File: src/rtl/sopc_bus_ic_pkg.sv
// Shared definitions for the SoPC data-side bus interconnect: FSM encoding,
// bus-error constants and the default ROM/RAM/peripheral address map.
package sopc_bus_ic_pkg;

   typedef enum logic [1:0] {
      ST_IDLE = 2'd0,
      ST_BUSY = 2'd1,
      ST_DONE = 2'd2,
      ST_ERR  = 2'd3
   } bus_state_e;

   localparam logic [31:0] ERR_ADDR_RST = 32'h0000_0000;

   localparam int unsigned DEF_NUM_SLAVES = 4;

   // Slave 0 ROM, slave 1 RAM, slaves 2/3 peripherals; 256 MiB windows.
   localparam logic [127:0] DEF_SLV_BASE = {32'h3000_0000, 32'h2000_0000,
                                            32'h1000_0000, 32'h0000_0000};
   localparam logic [127:0] DEF_SLV_MASK = {4{32'hF000_0000}};

   function automatic int unsigned idx_width(input int unsigned n);
      return (n > 1) ? $clog2(n) : 1;
   endfunction

   function automatic int unsigned cnt_width(input int unsigned timeout);
      return (timeout > 0) ? $clog2(timeout + 1) : 1;
   endfunction

endpackage

File: src/rtl/sopc_bus_ic_addr_decoder.sv
// Combinational address decoder: per-slave hit vector, lowest-index priority
// select and an any-hit flag.
module sopc_addr_decoder
   import sopc_bus_ic_pkg::*;
#(
   parameter int unsigned                    NUM_SLAVES = DEF_NUM_SLAVES,
   parameter int unsigned                    ADDR_W     = 32,
   parameter logic [NUM_SLAVES*ADDR_W-1:0]   SLV_BASE   = DEF_SLV_BASE,
   parameter logic [NUM_SLAVES*ADDR_W-1:0]   SLV_MASK   = DEF_SLV_MASK,
   localparam int unsigned                   IDX_W      = idx_width(NUM_SLAVES)
) (
   input  logic [ADDR_W-1:0]     addr_i,
   output logic [NUM_SLAVES-1:0] hit_o,
   output logic [IDX_W-1:0]      idx_o,
   output logic                  any_hit_o
);

   for (genvar g = 0; g < NUM_SLAVES; g++) begin : g_hit
      assign hit_o[g] = (addr_i & SLV_MASK[g*ADDR_W +: ADDR_W]) == SLV_BASE[g*ADDR_W +: ADDR_W];
   end

   // Scan downwards so the lowest matching index is the one left standing.
   always_comb begin
      idx_o = '0;
      for (int i = NUM_SLAVES - 1; i >= 0; i--) begin
         if (hit_o[i]) idx_o = IDX_W'(i);
      end
   end

   assign any_hit_o = |hit_o;

endmodule

File: src/rtl/sopc_bus_ic.sv
// Data-side bus interconnect: latches a CPU request, drives one slave until it
// is ready (or times out), and returns read data or a one-cycle bus error.
module sopc_bus_ic
   import sopc_bus_ic_pkg::*;
#(
   parameter int unsigned                  NUM_SLAVES = DEF_NUM_SLAVES,
   parameter int unsigned                  ADDR_W     = 32,
   parameter int unsigned                  DATA_W     = 32,
   parameter int unsigned                  TIMEOUT    = 255,
   parameter logic [NUM_SLAVES*ADDR_W-1:0] SLV_BASE   = DEF_SLV_BASE,
   parameter logic [NUM_SLAVES*ADDR_W-1:0] SLV_MASK   = DEF_SLV_MASK
) (
   input  logic                         clk,
   input  logic                         rst,
   input  logic                         m_ce,
   input  logic                         m_we,
   input  logic [DATA_W/8-1:0]          m_sel,
   input  logic [ADDR_W-1:0]            m_addr,
   input  logic [DATA_W-1:0]            m_wdata,
   output logic [DATA_W-1:0]            m_rdata,
   output logic                         m_stall,
   output logic                         m_err,
   output logic [NUM_SLAVES-1:0]        s_ce,
   output logic                         s_we,
   output logic [DATA_W/8-1:0]          s_sel,
   output logic [ADDR_W-1:0]            s_addr,
   output logic [DATA_W-1:0]            s_wdata,
   input  logic [NUM_SLAVES*DATA_W-1:0] s_rdata,
   input  logic [NUM_SLAVES-1:0]        s_ready,
   output logic [ADDR_W-1:0]            err_addr
);

   localparam int unsigned    SEL_W   = DATA_W / 8;
   localparam int unsigned    IDX_W   = idx_width(NUM_SLAVES);
   localparam int unsigned    CNT_W   = cnt_width(TIMEOUT);
   localparam logic [CNT_W-1:0] CNT_MAX = '1;
   localparam logic [CNT_W-1:0] TO_CNT  = CNT_W'(TIMEOUT);

   bus_state_e             state_q, state_d;
   logic [CNT_W-1:0]       cnt_q, cnt_d, cnt_inc;
   logic [DATA_W-1:0]      rdata_q;
   logic [ADDR_W-1:0]      err_addr_q;
   logic                   we_q;
   logic [SEL_W-1:0]       sel_q;
   logic [ADDR_W-1:0]      addr_q;
   logic [DATA_W-1:0]      wdata_q;
   logic [IDX_W-1:0]       idx_q;
   logic [NUM_SLAVES-1:0]  sce_q;

   logic [NUM_SLAVES-1:0]  dec_hit;
   logic [IDX_W-1:0]       dec_idx;
   logic                   dec_any;
   logic                   load_req, cap_rdata, load_err, timeout_hit;

   sopc_addr_decoder #(
      .NUM_SLAVES (NUM_SLAVES),
      .ADDR_W     (ADDR_W),
      .SLV_BASE   (SLV_BASE),
      .SLV_MASK   (SLV_MASK)
   ) u_dec (
      .addr_i    (m_addr),
      .hit_o     (dec_hit),
      .idx_o     (dec_idx),
      .any_hit_o (dec_any)
   );

   // Counter saturates rather than wrapping; a timeout fires on the BUSY cycle
   // that would bring it to TIMEOUT, giving exactly TIMEOUT select cycles.
   assign cnt_inc     = (cnt_q == CNT_MAX) ? cnt_q : cnt_q + CNT_W'(1);
   assign timeout_hit = (TIMEOUT != 0) && (cnt_inc == TO_CNT);

   always_comb begin
      state_d   = state_q;
      cnt_d     = cnt_q;
      m_stall   = 1'b0;
      m_err     = 1'b0;
      m_rdata   = '0;
      load_req  = 1'b0;
      cap_rdata = 1'b0;
      load_err  = 1'b0;
      unique case (state_q)
         ST_IDLE: begin
            m_stall = m_ce & rst;
            if (m_ce) begin
               load_req = 1'b1;
               cnt_d    = '0;
               state_d  = dec_any ? ST_BUSY : ST_ERR;
            end
         end
         ST_BUSY: begin
            m_stall = 1'b1;
            cnt_d   = cnt_inc;
            if (s_ready[idx_q]) begin
               cap_rdata = ~we_q;
               state_d   = ST_DONE;
            end else if (timeout_hit) begin
               state_d = ST_ERR;
            end
         end
         ST_DONE: begin
            m_rdata = rdata_q;
            state_d = ST_IDLE;
         end
         ST_ERR: begin
            m_err    = 1'b1;
            load_err = 1'b1;
            state_d  = ST_IDLE;
         end
         default: state_d = ST_IDLE;
      endcase
   end

   always_ff @(posedge clk) begin
      if (!rst) begin
         state_q    <= ST_IDLE;
         cnt_q      <= '0;
         rdata_q    <= '0;
         err_addr_q <= ADDR_W'(ERR_ADDR_RST);
      end else begin
         state_q <= state_d;
         cnt_q   <= cnt_d;
         if (cap_rdata) rdata_q <= s_rdata[idx_q*DATA_W +: DATA_W];
         if (load_err)  err_addr_q <= addr_q;
      end
   end

   // Request fields are only meaningful while the FSM is past IDLE, so no reset.
   always_ff @(posedge clk) begin
      if (load_req) begin
         we_q    <= m_we;
         sel_q   <= m_sel;
         addr_q  <= m_addr;
         wdata_q <= m_wdata;
         idx_q   <= dec_idx;
         sce_q   <= dec_hit & ~(dec_hit - NUM_SLAVES'(1));
      end
   end

   assign s_ce     = (state_q == ST_BUSY) ? sce_q : '0;
   assign s_we     = we_q;
   assign s_sel    = sel_q;
   assign s_addr   = addr_q;
   assign s_wdata  = wdata_q;
   assign err_addr = err_addr_q;

endmodule

File: config.mk
export PLATFORM = asap7
export DESIGN_NAME = sopc_bus_ic
export DESIGN_NICKNAME = d
export VERILOG_FILES = /design/src/rtl/sopc_bus_ic_pkg.sv /design/src/rtl/sopc_bus_ic_addr_decoder.sv /design/src/rtl/sopc_bus_ic.sv
export SDC_FILE = /design/constraint.sdc
export NUM_CORES = 1
export LEC_CHECK = 0
export BUFFER_PORTS_ARGS = -buffer_cell BUFx2_ASAP7_75t_R
export CORE_ASPECT_RATIO = 1.25
export CORE_MARGIN = 1
export CORE_UTILIZATION = 35
export CORNER = BC
export CTS_CLUSTER_DIAMETER = 25
export CTS_CLUSTER_SIZE = 20
export DETAILED_ROUTE_END_ITERATION = 12
export GPL_TIMING_DRIVEN = 1
export PLACE_DENSITY = 0.59
export RECOVER_POWER = 25
export SYNTH_ARGS = -nofsm -noshare
export SYNTH_HDL_FRONTEND = slang
export SYNTH_SLANG_ARGS = --single-unit
File: constraint.sdc
# times in ps, capacitances in fF
create_clock -name clk -period 260 [get_ports clk]
set_input_delay 0 -clock clk [delete_from_list [all_inputs] [get_ports clk]]
set_output_delay 0 -clock clk [all_outputs]
set_load 3 [all_outputs]
File: asap7_excerpts/config.mk
# Some lines of asap7/config.mk
# A value set with ?= is a default, which the design's own settings replace.
export DONT_USE_CELLS          = *x1p*_ASAP7* *xp*_ASAP7*
export DONT_USE_CELLS          += SDF* ICG*
export MIN_ROUTING_LAYER       ?= M2
export MIN_CLK_ROUTING_LAYER   ?= M4
export MAX_ROUTING_LAYER       ?= M7
File: asap7_excerpts/tech.lef
# Some lines of asap7/lef/asap7_tech_1x_201209.lef
LAYER M1
  TYPE ROUTING ;
  DIRECTION VERTICAL ;
  PITCH 0.036 ;
  WIDTH 0.018 ;
END M1
LAYER M2
  TYPE ROUTING ;
  DIRECTION HORIZONTAL ;
  WIDTH 0.018 ;
  PITCH 0.045 0.036 ;
END M2
LAYER M3
  TYPE ROUTING ;
  DIRECTION VERTICAL ;
  PITCH 0.036 ;
  WIDTH 0.018 ;
END M3
LAYER M4
  TYPE ROUTING ;
  DIRECTION HORIZONTAL ;
  PITCH 0.048 ;
  WIDTH 0.024 ;
END M4
LAYER M5
  TYPE ROUTING ;
  DIRECTION VERTICAL ;
  PITCH 0.048 ;
  WIDTH 0.024 ;
END M5
LAYER M6
  TYPE ROUTING ;
  DIRECTION HORIZONTAL ;
  PITCH 0.064 ;
  WIDTH 0.032 ;
END M6
LAYER M7
  TYPE ROUTING ;
  DIRECTION VERTICAL ;
  PITCH 0.064 ;
  WIDTH 0.032 ;
  TYPE ROUTING ;
  DIRECTION VERTICAL ;
END M7
# Some lines of asap7/lef/asap7sc7p5t_28_R_1x_220121a.lef
SITE asap7sc7p5t
  CLASS CORE ;
  SIZE 0.054 BY 0.270 ;
END asap7sc7p5t
File: asap7_excerpts/setRC.tcl
# Some lines of asap7/setRC.tcl
# kohm/um and fF/um, for estimates until the routed wires are extracted.
set_layer_rc -layer M2 -resistance 4.62311E-02 -capacitance 1.84542E-01
set_layer_rc -layer M3 -resistance 3.63251E-02 -capacitance 1.53955E-01
set_layer_rc -layer M4 -resistance 2.03083E-02 -capacitance 1.89434E-01
set_layer_rc -layer M5 -resistance 1.93005E-02 -capacitance 1.71593E-01
set_layer_rc -layer M6 -resistance 1.18619E-02 -capacitance 1.76146E-01
set_layer_rc -layer M7 -resistance 1.25311E-02 -capacitance 1.47030E-01
set_wire_rc -signal -resistance 3.23151E-02 -capacitance 1.73323E-01
set_wire_rc -clock -resistance 5.13971E-02 -capacitance 1.44549E-01
File: asap7_excerpts/cells.lib
/* An excerpt, not the whole library; the values are those that the flow read. It holds, for a
   selection of cell families, the type with the most instances after synthesis of run 1. It also
   covers part of the worst setup path after synthesis of run 1. Delay tables are given for some
   arcs of that path, cut to the rows and columns near its slews and loads. Of an arc's conditions,
   only those that set its delay on the path are kept. Further tables are examples, with their first
   few index points only. All files have the units and conditions of the first. Other cells,
   attributes and tables are omitted. */
/* asap7/lib/NLDM/asap7sc7p5t_INVBUF_RVT_FF_nldm_220122.lib.gz */
library (asap7sc7p5t_INVBUF_RVT_FF_nldm_211120) {
  delay_model : table_lookup;
  capacitive_load_unit (1,ff);
  leakage_power_unit : "1pW";
  time_unit : "1ps";
  voltage_unit : "1V";
  nom_temperature : 0;
  nom_voltage : 0.77;
  operating_conditions (PVT_0P77V_0C) {
    process : 1;
    temperature : 0;
    voltage : 0.77;
  }
  lu_table_template (delay_template_7x7_x1) {
    variable_1 : input_net_transition;
    variable_2 : total_output_net_capacitance;
  }
  cell (BUFx6f_ASAP7_75t_R) {
    area : 0.1458;
    pin (Y) {
      direction : output;
      function : "A";
      max_capacitance : 184.32;
      timing () {
        related_pin : "A";
        timing_sense : positive_unate;
        timing_type : combinational;
        cell_fall (delay_template_7x7_x1) {
          index_1 ("5, 10, 20, 40");
          index_2 ("2.88, 5.76, 11.52");
          values ( \
            "11.6621, 13.293, 16.0337", \
            "13.3651, 14.9841, 17.745", \
            "16.4406, 18.0847, 20.795", \
            "20.8547, 22.59, 25.426" \
          );
        }
      }
    }
    pin (A) {
      direction : input;
      capacitance : 1.33316;
    }
  }
  cell (INVx1_ASAP7_75t_R) {
    area : 0.04374;
    leakage_power () {
      value : 32.6162;
    }
    pin (Y) {
      direction : output;
      function : "!A";
      max_capacitance : 46.08;
    }
    pin (A) {
      direction : input;
      capacitance : 0.683716;
    }
  }
}
/* asap7/lib/NLDM/asap7sc7p5t_OA_RVT_FF_nldm_211120.lib.gz */
library (asap7sc7p5t_OA_RVT_FF_nldm_211120) {
  lu_table_template (delay_template_7x7_x1) {
    variable_1 : input_net_transition;
    variable_2 : total_output_net_capacitance;
  }
  power_lut_template (power_template_7x7_x1) {
    variable_1 : input_transition_time;
    variable_2 : total_output_net_capacitance;
  }
  cell (OA211x2_ASAP7_75t_R) {
    area : 0.11664;
    leakage_power () {
      value : 109.87;
    }
    pin (Y) {
      direction : output;
      function : "(A1 * B * C) + (A2 * B * C)";
      max_capacitance : 92.16;
      internal_power () {
        related_pin : "C";
        when : "(!A1 * A2 * B)";
        rise_power (power_template_7x7_x1) {
          index_1 ("5, 10, 20");
          index_2 ("1.44, 2.88, 5.76");
          values ( \
            "0.241871, 0.248194, 0.257926", \
            "0.239628, 0.245737, 0.255553", \
            "0.236844, 0.242005, 0.245015" \
          );
        }
      }
    }
    pin (A1) {
      direction : input;
      capacitance : 0.541166;
    }
    pin (A2) {
      direction : input;
      capacitance : 0.570419;
    }
    pin (B) {
      direction : input;
      capacitance : 0.437017;
    }
    pin (C) {
      direction : input;
      capacitance : 0.447261;
    }
  }
  cell (OAI21x1_ASAP7_75t_R) {
    area : 0.11664;
    pin (Y) {
      direction : output;
      function : "(!A1 * !A2) + (!B)";
      max_capacitance : 46.08;
      timing () {
        related_pin : "B";
        timing_sense : negative_unate;
        timing_type : combinational;
        when : "(!A1 * A2)";
        cell_rise (delay_template_7x7_x1) {
          index_1 ("10, 20");
          index_2 ("0.72, 1.44");
          values ( \
            "5.77036, 7.0775", \
            "7.50921, 9.28714" \
          );
        }
      }
    }
    pin (A1) {
      direction : input;
      capacitance : 1.23921;
    }
    pin (A2) {
      direction : input;
      capacitance : 1.07892;
    }
    pin (B) {
      direction : input;
      capacitance : 1.37889;
    }
  }
}
/* asap7/lib/NLDM/asap7sc7p5t_SIMPLE_RVT_FF_nldm_211120.lib.gz */
library (asap7sc7p5t_SIMPLE_RVT_FF_nldm_250407) {
  lu_table_template (delay_template_7x7) {
    variable_1 : input_net_transition;
    variable_2 : total_output_net_capacitance;
  }
  cell (AND2x4_ASAP7_75t_R) {
    area : 0.1458;
    pin (Y) {
      direction : output;
      function : "(A * B)";
      max_capacitance : 184.32;
      timing () {
        related_pin : "B";
        timing_sense : positive_unate;
        timing_type : combinational;
        cell_rise (delay_template_7x7) {
          index_1 ("5, 10, 20");
          index_2 ("2.88, 5.76, 11.52");
          values ( \
            "14.0492, 16.5452, 20.8609", \
            "15.5063, 17.9984, 22.314", \
            "18.0845, 20.5913, 24.9055" \
          );
        }
      }
    }
    pin (A) {
      direction : input;
      capacitance : 1.12829;
    }
    pin (B) {
      direction : input;
      capacitance : 1.0873;
    }
  }
  cell (NAND2x1_ASAP7_75t_R) {
    area : 0.08748;
    cell_leakage_power : 73.0228;
    leakage_power () {
      value : 73.0228;
    }
    pin (Y) {
      direction : output;
      function : "(!A) + (!B)";
      max_capacitance : 46.08;
    }
    pin (A) {
      direction : input;
      capacitance : 1.07898;
    }
    pin (B) {
      direction : input;
      capacitance : 1.08055;
    }
  }
  cell (OR5x1_ASAP7_75t_R) {
    area : 0.11664;
    pin (Y) {
      direction : output;
      function : "(A) + (B) + (C) + (D) + (E)";
      max_capacitance : 46.08;
      timing () {
        related_pin : "E";
        timing_sense : positive_unate;
        timing_type : combinational;
        cell_fall (delay_template_7x7) {
          index_1 ("5, 10, 20, 40, 80");
          index_2 ("0.72, 1.44");
          values ( \
            "31.5083, 34.6834", \
            "32.3439, 35.5111", \
            "33.7983, 36.968", \
            "36.176, 39.3605", \
            "39.1863, 42.4702" \
          );
        }
      }
    }
    pin (A) {
      direction : input;
      capacitance : 0.56734;
    }
    pin (B) {
      direction : input;
      capacitance : 0.522478;
    }
    pin (C) {
      direction : input;
      capacitance : 0.520474;
    }
    pin (D) {
      direction : input;
      capacitance : 0.52088;
    }
    pin (E) {
      direction : input;
      capacitance : 0.561649;
    }
  }
}
/* asap7/lib/NLDM/asap7sc7p5t_SEQ_RVT_FF_nldm_220123.lib */
library (asap7sc7p5t_SEQ_RVT_FF_nldm_220123) {
  lu_table_template (delay_template_7x7) {
    variable_1 : input_net_transition;
    variable_2 : total_output_net_capacitance;
  }
  power_lut_template (passive_power_template_7x1) {
    variable_1 : input_transition_time;
  }
  cell (DFFHQNx1_ASAP7_75t_R) {
    area : 0.2916;
    leakage_power () {
      value : 150.698;
    }
    pin (QN) {
      direction : output;
      function : "IQN";
      max_capacitance : 46.08;
      timing () {
        related_pin : "CLK";
        timing_sense : non_unate;
        timing_type : rising_edge;
        cell_fall (delay_template_7x7) {
          index_1 ("5, 10");
          index_2 ("2.88, 5.76, 11.52");
          values ( \
            "41.5655, 50.4255, 65.2031", \
            "43.095, 51.954, 66.7169" \
          );
        }
      }
    }
    pin (CLK) {
      direction : input;
      capacitance : 0.52201;
      internal_power () {
        when : "(!D * !QN)";
        fall_power (passive_power_template_7x1) {
          index_1 ("5, 10");
          values ( \
            "0.729938, 0.724046" \
          );
        }
      }
    }
    pin (D) {
      direction : input;
      capacitance : 0.62135;
    }
    ff (IQN,IQNN) {
      clocked_on : "CLK";
      next_state : "!D";
    }
  }
}
Word-level counts from Yosys, hierarchy flattened --
Cells that the tools add are included.
Storage, ports and cells: flip-flop bits (word level) 149, latch bits 0, bits in writable memories 0, bits in read-only memories 0, input port bits 204, output and inout bits 139, memories 0
Cells by class: add/sub/neg operators 2, multiply operators 0, div/mod/pow operators 0, order comparisons 1, equal/unequal tests 10, shifts and indexed selects 1, mux-type cells 21, bitwise gates (word level) 4, reduce and logical (&&, ||, !) cells 8
Operators with widths (count):
- $shiftx A128 B8 Y32 | 1
- $logic_not A32 Y1 | 1
- $mux W32 | 1
- $eq A8 B8 Y1 const B | 2
- $mux W8 | 2
- $pmux W8 S2 | 1
- $mux W2 | 6
- $add A8 B1 Y8 const B | 1
- $eq A4 B2 Y1 const B | 2
- $mux W1 | 7
- $pmux W2 S3 | 1
- $and A4 B4 Y4 | 1
- $eq A2 B2 Y1 const B | 2
- $eq A4 B1 Y1 const B | 1
- $mux W4 | 1
- $not A4 Y4 | 1
- $reduce_and A2 Y1 | 2
- $reduce_or A2 Y1 | 2
- $reduce_or A4 Y1 | 1
- $sub A4 B1 Y4 const B | 1
- $lt A2 B3 Y1 const B | 1
- $ne A3 B3 Y1 const B | 1
- $bmux W1 S2 | 1
- $eq A2 B1 Y1 const B | 1
- other kinds (6) | 6

Longest topological paths before layout --
Gate-level depths: netlist of run 1.
depth after elaboration 6, mapped depth 6, depth with buffers taken out 4

By module --
Synthesis of run 1 repeated with hierarchy kept, for this count alone.
Second synthesis, totals: cell total of the unflattened synthesis 987, area total of the unflattened synthesis 117.223 µm²
By module, submodules not included:
- sopc_bus_ic | times used 1, cells an instance 977, area an instance 116.348 µm²
- sopc_addr_decoder | times used 1, cells an instance 10, area an instance 0.875 µm²

Worst setup path after synthesis of run 1 --
Ideal clock, no wire load.
path type flip-flop to flip-flop, from reg cnt_q[0], to reg cnt_q[7], arrival 158.7 ps, path slack 86.4 ps, cell stages (with the launch flop) 6, path buffers 1, period minus slack after synthesis 173.6 ps, path through DFFHQNx1 > OR5x1 > BUFx6f > OR5x1 > OAI21x1 > AND2x4
Between the ends: word-level cells in the longest chain between the ends 3
Ends and longest elaborated chain:
- from (decl) | RTL line sopc_bus_ic.sv:40 | logic [CNT_W-1:0] cnt_q, cnt_d, cnt_inc;
- from (signal assigned) | RTL line sopc_bus_ic.sv:121 | cnt_q <= cnt_d;
- $add A8 B1 Y8 / $eq A8 B8 Y1 (equally long branches) | RTL line sopc_bus_ic.sv:69 | assign cnt_inc = (cnt_q == CNT_MAX) ? cnt_q : cnt_q + CNT_W'(1);
- $mux W8 * | RTL line sopc_bus_ic.sv:69
- $pmux W8 S2 * | RTL line sopc_bus_ic.sv:81 | unique case (state_q)
Every way passes the cells marked *; elsewhere a longest branch is shown, timed or not. A chain may end at the register's enable or synchronous reset.

Worst setup path after layout of run 1 --
from reg idx_q[0], to reg rdata_q[23]
Between the ends: word-level cells in the longest chain between the ends 4
Ends and longest elaborated chain:
- from (decl) | RTL line sopc_bus_ic.sv:47 | logic [IDX_W-1:0] idx_q;
- from (signal assigned) | RTL line sopc_bus_ic.sv:134 | idx_q <= dec_idx;
- branches (longest 4 deep; another with $shiftx A128 B8 Y32)
- to (signal assigned) | RTL line sopc_bus_ic.sv:122 | if (cap_rdata) rdata_q <= s_rdata[idx_q*DATA_W +: DATA_W];
- to (decl) | RTL line sopc_bus_ic.sv:41 | logic [DATA_W-1:0] rdata_q;
Parallel ways; which one is timed is not known. The select of a mux whose other input is x is not followed.

Cells and area after synthesis of run 1, for the excerpt's cell types --
Instances and area:
- INVx1 | count 208, area 9.098 µm²
- DFFHQNx1 | count 149, area 43.448 µm²
- OA211x2 | count 131, area 15.280 µm²
- NAND2x1 | count 100, area 8.748 µm²
- BUFx6f | count 9, area 1.312 µm²
- OAI21x1 | count 6, area 0.700 µm²
- OR5x1 | count 4, area 0.467 µm²
- AND2x4 | count 1, area 0.146 µm²
- types not in the excerpt (22) | count 362, area 36.727 µm²
- all cells | count 970, area 115.926 µm²

Worst setup path after synthesis of run 1, arc by arc --
Ideal clock, no wire load.
Launch: path type flip-flop to flip-flop, launch clock arrival 0.0 ps
Arc by arc:
- DFFHQNx1 | arc CLK->QN, edges rise->fall, input slew 0.0 ps, load 4.96 fF, arc delay 46.4 ps, output arrival 46.4 ps
- OR5x1 | arc E->Y, edges fall->fall, input slew 34.5 ps, load 1.33 fF, arc delay 38.2 ps, output arrival 84.6 ps
- BUFx6f | arc A->Y, edges fall->fall, input slew 14.9 ps, load 5.00 fF, arc delay 16.1 ps, output arrival 100.7 ps
- OR5x1 | arc E->Y, edges fall->fall, input slew 7.8 ps, load 1.38 fF, arc delay 34.9 ps, output arrival 135.6 ps
- OAI21x1 | arc B->Y, edges fall->rise, input slew 15.3 ps, load 1.09 fF, arc delay 7.5 ps, output arrival 143.1 ps
- AND2x4 | arc B->Y, edges rise->rise, input slew 17.9 ps, load 0.62 fF, arc delay 15.6 ps, output arrival 158.7 ps
At the end point: arrival 158.7 ps, required time 245.1 ps, path slack 86.4 ps

==> flow_metrics.env, run 1 <==
export IMPL_status="finished, final reports clean"
export IMPL_cts_sinks=149
export IMPL_h_tree_depth=4
export IMPL_globalRouteOverflowTotal=0
export IMPL_ys_seq_elements=149
export IMPL_grt_usage_pct=9.732
export IMPL_synthFlopType="DFFHQNx1"
export IMPL_placed_area_sq_um=140.7
export IMPL_yosysTopAreaCell="DFFHQNx1"
export IMPL_crit_path_end_kind="flop"
export IMPL_finClkSkew_ps=3.932
export IMPL_drv_slew=0
export IMPL_cp_start_kind="flop"
export IMPL_cts_tree="done"
export IMPL_clk_latency_ps=63
export IMPL_wl_m4_um=396
export IMPL_ir_worst_vdd_mv=12.59
export IMPL_drt_total_wl_mm=3.327
export IMPL_area_growth_pct=54.65
export IMPL_clock_root_buffer="BUFx4"
export IMPL_yosysMostFrequentCell="INVx1"
export IMPL_netlist_top_cells_count="INVx1 (208), DFFHQNx1 (149), OA211x2 (131)"
export IMPL_postCtsSetupRepairBufs=0
export IMPL_p_leak_nw=113.1
export IMPL_slew_headroom_pct=50.07
export IMPL_die_area_sq_um=408.4
export IMPL_synth_cell_types=30
export IMPL_clk_pin_slew_ps=13
export IMPL_design_area_sq_um=179.3
export IMPL_multi_input_area_sq_um=56.61
export IMPL_powerDensity_nw_per_um2=17690
export IMPL_viasPerCell=5.882
export IMPL_start_util_pct=35.34
export IMPL_slowest_delay_ps=55
export IMPL_grt_first_pass_wirelength_mm=5.197
export IMPL_max_cap_violations=0
export IMPL_hold_path_cell_count=6
export IMPL_finalHoldViolCount=0
export IMPL_wl_m3_mm=1.580
export IMPL_final_seq_area_sq_um=43.48
export IMPL_synth_warnings=1
export IMPL_die_w_um=18.28
export IMPL_synth_sequential_area_ratio_pct=37.48
export IMPL_setup_viol_count_final=0
export IMPL_grt_max_degree=68
export IMPL_total_power_mw=3.171
export IMPL_grt_pass1_vias=10350
export IMPL_crit_top_cell="BUFx2"
export IMPL_crit_fanout=66
export IMPL_min_period_over_period_pct=94.71
export IMPL_dp_hpwl_mm=2.233
export IMPL_drive_gt1_share_pct=63.75
export IMPL_dr_total_vias=11090
export IMPL_place_congestion=0.5592
export IMPL_min_path_type="in -> reg"
export IMPL_syn_instance_count=970
export IMPL_final_nets=1926
export IMPL_wl_per_cell_um=1.765
export IMPL_drt_iter0_markers=159
export IMPL_required_ps=318
export IMPL_rows=75
export IMPL_rsz0062_at_grt="no"
export IMPL_finalWorstSetupSlack_ps=13.76
export IMPL_clk_path_buf_depth=2
export IMPL_r2r_worst_path_cells=8
export IMPL_worst_pin_slew_ps=159.8
export IMPL_arrival_ps=304
export IMPL_yosys_top_cells_area="DFFHQNx1 (37%), OA211x2 (13%), INVx1 (7.8%)"
export IMPL_cts_buffers_inserted=17
export IMPL_crit_chain="BUFx6f -> NAND2x1 -> OA211x2 -> BUFx2 -> NOR2x1 -> BUFx2 -> OA211x2 -> BUFx2"
export IMPL_dieHeight_um=22.35
export IMPL_dpl_worst_slack_ps=53.05
export IMPL_design_core_area_sq_um=328.1
export IMPL_path_class="reg -> reg"
export IMPL_syn_area_sq_um=115.9
export IMPL_syn_nets=1174
export IMPL_synth_top_cell_area_share_pct=37.48
export IMPL_ant_nets=0
export IMPL_antenna_cells=0
export IMPL_drc=0
export IMPL_m2Wirelength_mm=1.185
export IMPL_synth_avg_cell_area_sq_um=0.1195
export IMPL_num_fill_cells=1745
export IMPL_ios=343
export IMPL_synthArstFlopShare_pct=0
export IMPL_period_needed_ps=246.2
export IMPL_clock_fmax_mhz=4061
export IMPL_numPortBuffers=342
export IMPL_cp_slowest_cell="DFFHQNx3"
export IMPL_drt_pass1_iterations=4
export IMPL_tns_ps=0
-- cells by family (layout without fill, tap and decap cells) --
logic type	after synthesis	after routing	synth area share, %
buffers and inverters	287	1052	13.73
and+or+nand+nor	270	270	20.84
AOI/OAI and AO/OA	264	264	27.95
DFF	149	149	37.48
-- power by group --
part           total, mW  switching (mW)  internal [mW]
logic               1.14           0.528          0.609
clock network      0.920           0.383          0.537
registers           1.11          0.0578           1.06
-- worst max-delay path, delay by kind of cell, from the launching register on --
kind | cells | cell delay, ps
flip-flops | 1 | 55
buffers and inverters | 4 | 67
AO/OA/AOI/OAI | 2 | 44
AND/OR/NAND/NOR | 2 | 35
-- per-stage QoR --
stage / utilization, % / hold WS (ps) / instances
floorplan: - / 2.601 / 970
global placement: 42.88 / 20.51 / 1407
detailed placement: 42.88 / 20.52 / 1407
CTS: 51.20 / -19.48 / 1730
global route: 54.65 / 1.758 / 1885
finish: 54.65 / 5.328 / 1885
-- state kept, by name, summed over array words and instances, names as in the netlist --
signal    cells
sce_q         4
s_addr       32
rdata_q      32
err_addr     32
s_sel         4
s_we          1
idx_q         2
state_q       2
cnt_q         8
s_wdata      32
-- placed cells by master, fill, tap and decap left out, drive strengths merged, types with 6 or more instances in the layout --
cell type	n
AO31	32
INV	218
AO21	76
AND2	76
OA211	131
OA21	12
OAI21	6
NOR2	38
DFFHQN	149
AND3	42
BUF	832
NAND2	100
-- path summary, 6_finish.rpt --
| path | from | to | slack [ps] |
|---|---|---|---|
| worst max-delay path | idx_q[0] | rdata_q[23] | 14 |
| worst min-delay path | m_addr[30] | s_addr[30] | 5 |
| worst max register to register | idx_q[0] | rdata_q[23] | 14 |
| worst min register to register | sce_q[0] | sce_q[0] | 48 |
-- per-layer routing --
metal | global-route usage (%) | part of all wire (%) | up-vias
M6 | 0 | 0 | 4
M1 | - | - | 4639
M7 | 0.1227 | 0.18 | -
M4 | 4.922 | 12 | 170
M5 | 3.558 | 4.7 | 4
M2 | 20.09 | 36 | 5616
M3 | 19.11 | 47 | 654
-- what timing repair did --
action	4_1_cts	5_1_grt
hold buffers	291	155
resized for setup	0	0
endpoints found under the hold margin	114	31
-- area by class of cell --
| cell class | count | area share, % |
|---|---|---|
| Tap cell | 150 | 2.440 |
| Clock buffer | 23 | 2.643 |
| Inverter | 211 | 5.172 |
| Timing Repair Buffer | 809 | 33.17 |
| Multi-Input combinational cell | 534 | 31.58 |
| Sequential cell | 149 | 24.25 |
| Clock inverter | 9 | 0.7482 |
Note: power is estimated with default switching activity, not from simulation.
==> run 2, diff against run 1 <==
--- a/config.mk
+++ b/config.mk
@@ -5,6 +5,7 @@
 export SDC_FILE = /design/constraint.sdc
 export NUM_CORES = 1
 export LEC_CHECK = 0
+export ABC_AREA = 1
 export BUFFER_PORTS_ARGS = -buffer_cell BUFx2_ASAP7_75t_R
 export CORE_ASPECT_RATIO = 1.25
 export CORE_MARGIN = 1
==> run 2 against run 1 <==
Against the previous run: first-iteration DRC count increased by 3.8%; via count increased by 0.54%; maximum frequency decreased by 4.5%; global-route usage decreased by 0.71 points; sequential share of layout area decreased by 0.78 points; flip-flop and latch count unchanged; largest power group unchanged; clock skew decreased by 0.46 ps.
==> flow_metrics.env, run 2 <==
export IMPL_die_area_sq_um=399.5
export IMPL_crit_end="rdata_q[7]"
export IMPL_multi_input_area_sq_um=57.46
export IMPL_grt_max_degree=66
export IMPL_clock_fmax_mhz=3878
export IMPL_drive_gt1_share_pct=63.51
export IMPL_postCtsSetupRepairBufs=0
export IMPL_min_path_type="in -> reg"
export IMPL_min_period_over_period_pct=99.19
export IMPL_h_tree_depth=4
export IMPL_startpoint="idx_q[0]"
export IMPL_synthFlopType="DFFHQNx1"
export IMPL_area_growth_pct=63.65
export IMPL_grt_usage_pct=9.027
export IMPL_ir_worst_vdd_mv=9.223
export IMPL_grt_pass1_vias=10030
export IMPL_wl_per_cell_um=1.692
export IMPL_r2r_slack_ps=2
export IMPL_final_cell_mix="BUFx2 (874), INVx1 (157), DFFHQNx1 (149)"
export IMPL_synth_top_cell_area_share_pct=38.41
export IMPL_ys_seq_elements=149
export IMPL_syn_nets=1146
export IMPL_rows=74
export IMPL_clk_pin_slew_ps=15
export IMPL_status="finished, final reports clean"
export IMPL_cp_slowest_cell="DFFHQNx1"
export IMPL_cts_tree="done"
export IMPL_syn_area_sq_um=113.1
export IMPL_wl_m3_mm=1.645
export IMPL_total_power_mw=3.696
export IMPL_synthArstFlopShare_pct=0
export IMPL_synth_cell_types=27
export IMPL_cp_start_kind="flop"
export IMPL_final_cell_count_no_fill=1951
export IMPL_design_core_area_sq_um=320.4
export IMPL_path_class="reg -> reg"
export IMPL_start_util_pct=35.30
export IMPL_crit_top_cell="BUFx2"
export IMPL_clock_root_buffer="BUFx4"
export IMPL_place_congestion=0.5557
export IMPL_slew_headroom_pct=59.29
export IMPL_viasPerCell=5.713
export IMPL_drt_total_wl_mm=3.301
export IMPL_final_seq_area_sq_um=43.45
export IMPL_drv_slew=0
export IMPL_clk_path_buf_depth=2
export IMPL_arrival_ps=317
export IMPL_globalRouteOverflowTotal=0
export IMPL_setup_viol_count_final=0
export IMPL_period_needed_ps=257.9
export IMPL_num_fill_cells=1660
export IMPL_p_leak_nw=115.0
export IMPL_finalWorstSetupSlack_ps=2.117
export IMPL_yosys_top_cells_area="DFFHQNx1 (38%), AO21x1 (8.6%), NOR2x1 (6.3%)"
export IMPL_die_w_um=18.08
export IMPL_cts_sinks=149
export IMPL_finClkSkew_ps=3.475
export IMPL_cts_buffers_inserted=17
export IMPL_worst_pin_slew_ps=130.3
export IMPL_antenna_cells=0
export IMPL_synth_sequential_area_ratio_pct=38.41
export IMPL_synth_avg_cell_area_sq_um=0.1201
export IMPL_clk_latency_ps=63
export IMPL_dp_hpwl_mm=2.164
export IMPL_drc=0
export IMPL_wl_m4_um=356
export IMPL_r2r_start="idx_q[0]"
export IMPL_slowest_delay_ps=52
export IMPL_final_nets=1994
export IMPL_crit_chain="INVx1 -> BUFx6f -> AO21x1 -> BUFx2 -> AO22x1 -> BUFx2 -> OAI21x1 -> BUFx2 -> NOR2x2 -> BUFx2"
export IMPL_m2Wirelength_mm=1.096
export IMPL_layout_commonest_cell="BUFx2"
export IMPL_max_cap_violations=0
export IMPL_placed_cells=1387
export IMPL_grt_first_pass_wirelength_mm=4.673
export IMPL_drt_iter0_markers=165
export IMPL_r2r_worst_path_cells=10
export IMPL_syn_instance_count=942
export IMPL_crit_fanout=65
export IMPL_powerDensity_nw_per_um2=19970
export IMPL_synth_warnings=1
export IMPL_numPortBuffers=342
export IMPL_required_ps=319
export IMPL_crit_path_end_kind="flop"
export IMPL_ios=343
export IMPL_dr_total_vias=11150
export IMPL_dpl_worst_slack_ps=57.86
export IMPL_ant_nets=0
export IMPL_dieHeight_um=22.10
export IMPL_reg2reg_to="rdata_q[7]"
export IMPL_yosysTopAreaCell="DFFHQNx1"
export IMPL_netlist_top_cells_count="INVx1 (157), DFFHQNx1 (149), AO21x1 (111)"
export IMPL_yosysMostFrequentCell="INVx1"
export IMPL_finalHoldViolCount=0
export IMPL_drt_pass1_iterations=2
[run 2: how the worst min path moves through the flow]
stage	cells after the start	from	end
2_1_floorplan	1	m_sel[0]	s_sel[0]
6_report	7	s_rdata[47]	rdata_q[15]
4_1_cts	5	s_rdata[107]	rdata_q[11]
3_5_place_dp	2	m_addr[4]	s_addr[4]
5_1_grt	7	s_rdata[15]	rdata_q[15]
3_3_place_gp	2	m_wdata[28]	s_wdata[28]
[run 2: timing repair]
action / 4_1_cts / 5_1_grt
hold buffers: 288 / 244
hold endpoints to repair: 121 / 88
gates resized for setup: 0 / 0
[run 2: power breakdown]
| group | leakage [nW] | internal (mW) | switching, mW | total [mW] |
|---|---|---|---|---|
| logic | 85.7 | 0.806 | 0.665 | 1.47 |
| registers | 23.9 | 1.14 | 0.135 | 1.27 |
| clock network | 5.48 | 0.545 | 0.408 | 0.953 |
| total | 115 | 2.49 | 1.21 | 3.70 |
[run 2: logic make-up after synthesis]
family / count (synthesis) / share of synthesized area (%)
compound gates: 266 / 24.57
buf+inv: 224 / 10.94
flops: 149 / 38.41
xor+xnor: 4 / 0.5672
simple gates: 299 / 25.51
[run 2: worst max-delay path: cells and delay by family (launching register included)]
kind	cells	cell delay, ps
compound gates	3	60
simple gates	1	6
buf+inv	6	97
flops	1	52
[run 2: layout make-up]
class,count,area share (%)
clock buffer,22,2.544
clock inverter,10,1.189
inverter,159,3.773
multi-input combinational,569,31.04
sequential,149,23.47
tap,148,2.331
timing repair buffer,894,35.65
[run 2: metal layers]
metal,part of all wire [%],GRT usage [%],vias up
M2,33,17.42,5600
M4,11,4.409,215
M5,6.1,4.000,4
M7,0,0,-
M1,-,-,4695
M3,50,18.38,633
M6,0,0,0
[run 2: stage by stage]
step	TNS (ps)	hold WS (ps)	utilization, %	area [sq um]
after CTS	0	-23.48	52.22	167.3
after global routing	-5.523	0.3981	57.77	185.1
after detailed placement	0	15.65	43.51	139.4
after global placement	0	15.35	43.51	139.4
after floorplan	0	3.580	-	113.1
final	0	2.543	57.77	185.1
==> run 3, diff against run 2 <==
--- a/config.mk
+++ b/config.mk
@@ -17,6 +17,7 @@
 export GPL_TIMING_DRIVEN = 1
 export PLACE_DENSITY = 0.59
 export RECOVER_POWER = 25
+export REMOVE_ABC_BUFFERS = 1
 export SYNTH_ARGS = -nofsm -noshare
 export SYNTH_HDL_FRONTEND = slang
 export SYNTH_SLANG_ARGS = --single-unit
==> run 3 against run 2 <==
Against the previous run: the flow now finishes with violations (setup timing); worst setup slack worse by 4.0 ps; die area unchanged; clock-buffer cell count up 1; first-iteration DRC count increased by 10%; core utilization increased by 0.26 points; maximum frequency shrank 1.5%; final cell count is essentially flat; hold slack got worse by 0.37 ps; sequential power about the same; via count rose by 3.2%; combinational power barely moved; clock power grew 8%.
==> flow_metrics.env, run 3 (same netlist as run 2, synthesis figures left out) <==
export IMPL_numPortBuffers=342
export IMPL_status="finished, violations left"
export IMPL_final_nets=1995
export IMPL_antenna_cells=0
export IMPL_drc=0
export IMPL_cts_buffers_inserted=17
export IMPL_p_sw_mw=1.226
export IMPL_clk_latency_ps=64
export IMPL_grt_usage_pct=9.574
export IMPL_start_util_pct=35.30
export IMPL_tns_ps=-2.750
export IMPL_slew_headroom_pct=55.69
export IMPL_final_cell_count_no_fill=1952
export IMPL_rsz0062_at_grt="yes"
export IMPL_p_leak_nw=116.6
export IMPL_drv_slew=0
export IMPL_required_ps=319
export IMPL_placed_area_sq_um=139.3
export IMPL_crit_path_end_kind="flop"
export IMPL_clock_root_buffer="BUFx4"
export IMPL_dr_total_vias=11510
export IMPL_ir_worst_vdd_mv=6.679
export IMPL_design_area_sq_um=186.0
export IMPL_period_needed_ps=261.9
export IMPL_crit_fanout=64
export IMPL_final_cell_mix="BUFx2 (875), INVx1 (157), DFFHQNx1 (148)"
export IMPL_area_growth_pct=64.40
export IMPL_layout_commonest_cell="BUFx2"
export IMPL_powerDensity_nw_per_um2=20410
export IMPL_rows=74
export IMPL_fin_hold_ws_ps=2.175
export IMPL_grt_max_degree=66
export IMPL_design_core_area_sq_um=320.4
export IMPL_die_w_um=18.08
export IMPL_clk_pin_slew_ps=14
export IMPL_ant_nets=0
export IMPL_finalHoldViolCount=0
export IMPL_p_seq_share_pct=33.5
export IMPL_drive_gt1_share_pct=63.58
export IMPL_globalRouteOverflowTotal=0
export IMPL_worst_pin_slew_ps=141.8
export IMPL_path_class="reg -> reg"
export IMPL_final_util_pct=58.03
export IMPL_grt_pass1_vias=10310
export IMPL_drt_pass1_iterations=4
export IMPL_arrival_ps=321
export IMPL_dpl_worst_slack_ps=45.94
export IMPL_grt_first_pass_wirelength_mm=4.894
export IMPL_dp_hpwl_mm=2.184
export IMPL_viasPerCell=5.896
export IMPL_finClkSkew_ps=5.310
export IMPL_clk_path_buf_depth=2
export IMPL_drt_total_wl_mm=3.572
export IMPL_h_tree_depth=4
export IMPL_setup_viol_count_final=2
export IMPL_drt_iter0_markers=182
export IMPL_cp_start_kind="flop"
export IMPL_wl_per_cell_um=1.830
export IMPL_placed_cells=1385
export IMPL_p_int_mw=2.569
export IMPL_place_congestion=0.5597
export IMPL_pwr_share_clk_pct=27.0
export IMPL_swShare_pct=32.31
export IMPL_num_fill_cells=1634
export IMPL_min_period_over_period_pct=100.7
export IMPL_die_area_sq_um=399.5
export IMPL_cts_tree="done"
export IMPL_ios=343
export IMPL_clock_fmax_mhz=3819
export IMPL_finalWorstSetupSlack_ps=-1.868
export IMPL_min_path_type="in -> reg"
export IMPL_violations="setup timing"
export IMPL_max_cap_violations=0
export IMPL_total_power_mw=3.795
export IMPL_p_comb_share_pct=39.4
export IMPL_dieHeight_um=22.10
export IMPL_cts_sinks=149
[run 3: timing repair]
| item | in CTS | in global routing |
|---|---|---|
| hold buffers | 285 | 246 |
| setup endpoints to repair | 0 | 5 |
| gates resized for setup | 0 | 9 |
| endpoints found under the hold margin | 109 | 91 |
| setup buffers | 0 | 3 |
[run 3: per-layer routing]
layer  track usage (%)  vias up  wire [um]
M1                   -     4697          -
M2               18.14     5838       1171
M3               19.28      726       1746
M4               4.311      248        369
M5               5.273        0        285
M6                   0        0          0
M7                   0        -          0
[run 3: area by class of cell]
class | instances | area [sq um] | area share [%]
inverters | 159 | 6.984 | 3.756
clock buffers | 23 | 5.307 | 2.854
multi-input cells | 569 | 57.52 | 30.93
well taps | 148 | 4.316 | 2.321
clock inverters | 9 | 1.881 | 1.011
flip-flops and latches | 149 | 43.46 | 23.37
repair buffers | 895 | 66.48 | 35.75
[run 3: worst paths after layout]
path,startpoint,cells after the start,endpoint,slack [ps]
hold / removal,s_rdata[123],7,rdata_q[27],2
setup reg to reg,idx_q[0],10,rdata_q[20],-2
hold reg to reg,s_addr[29],1,s_addr[29],41
setup / recovery,idx_q[0],10,rdata_q[20],-2
[run 3: power by group through the flow]
stage          sequential (mW)  combinational (mW)  clock (mW)
3_3_place_gp              1.30                1.12           0
6_report                  1.27                1.50        1.03
3_5_place_dp              1.30                1.13           0
2_1_floorplan             1.31               0.842           0
5_1_grt                   1.28                1.56        1.06
4_1_cts                   1.27                1.34        1.03
[run 3: worst max-delay path: stages (launching register included)]
cell	delay, ps
DFFHQNx2	52
BUFx6f	23
AND2x4	34
AO21x1	15
BUFx2	13
AO22x1	17
BUFx2	14
OAI21x1	8
BUFx2	17
NOR2x2	6
BUFx2	13
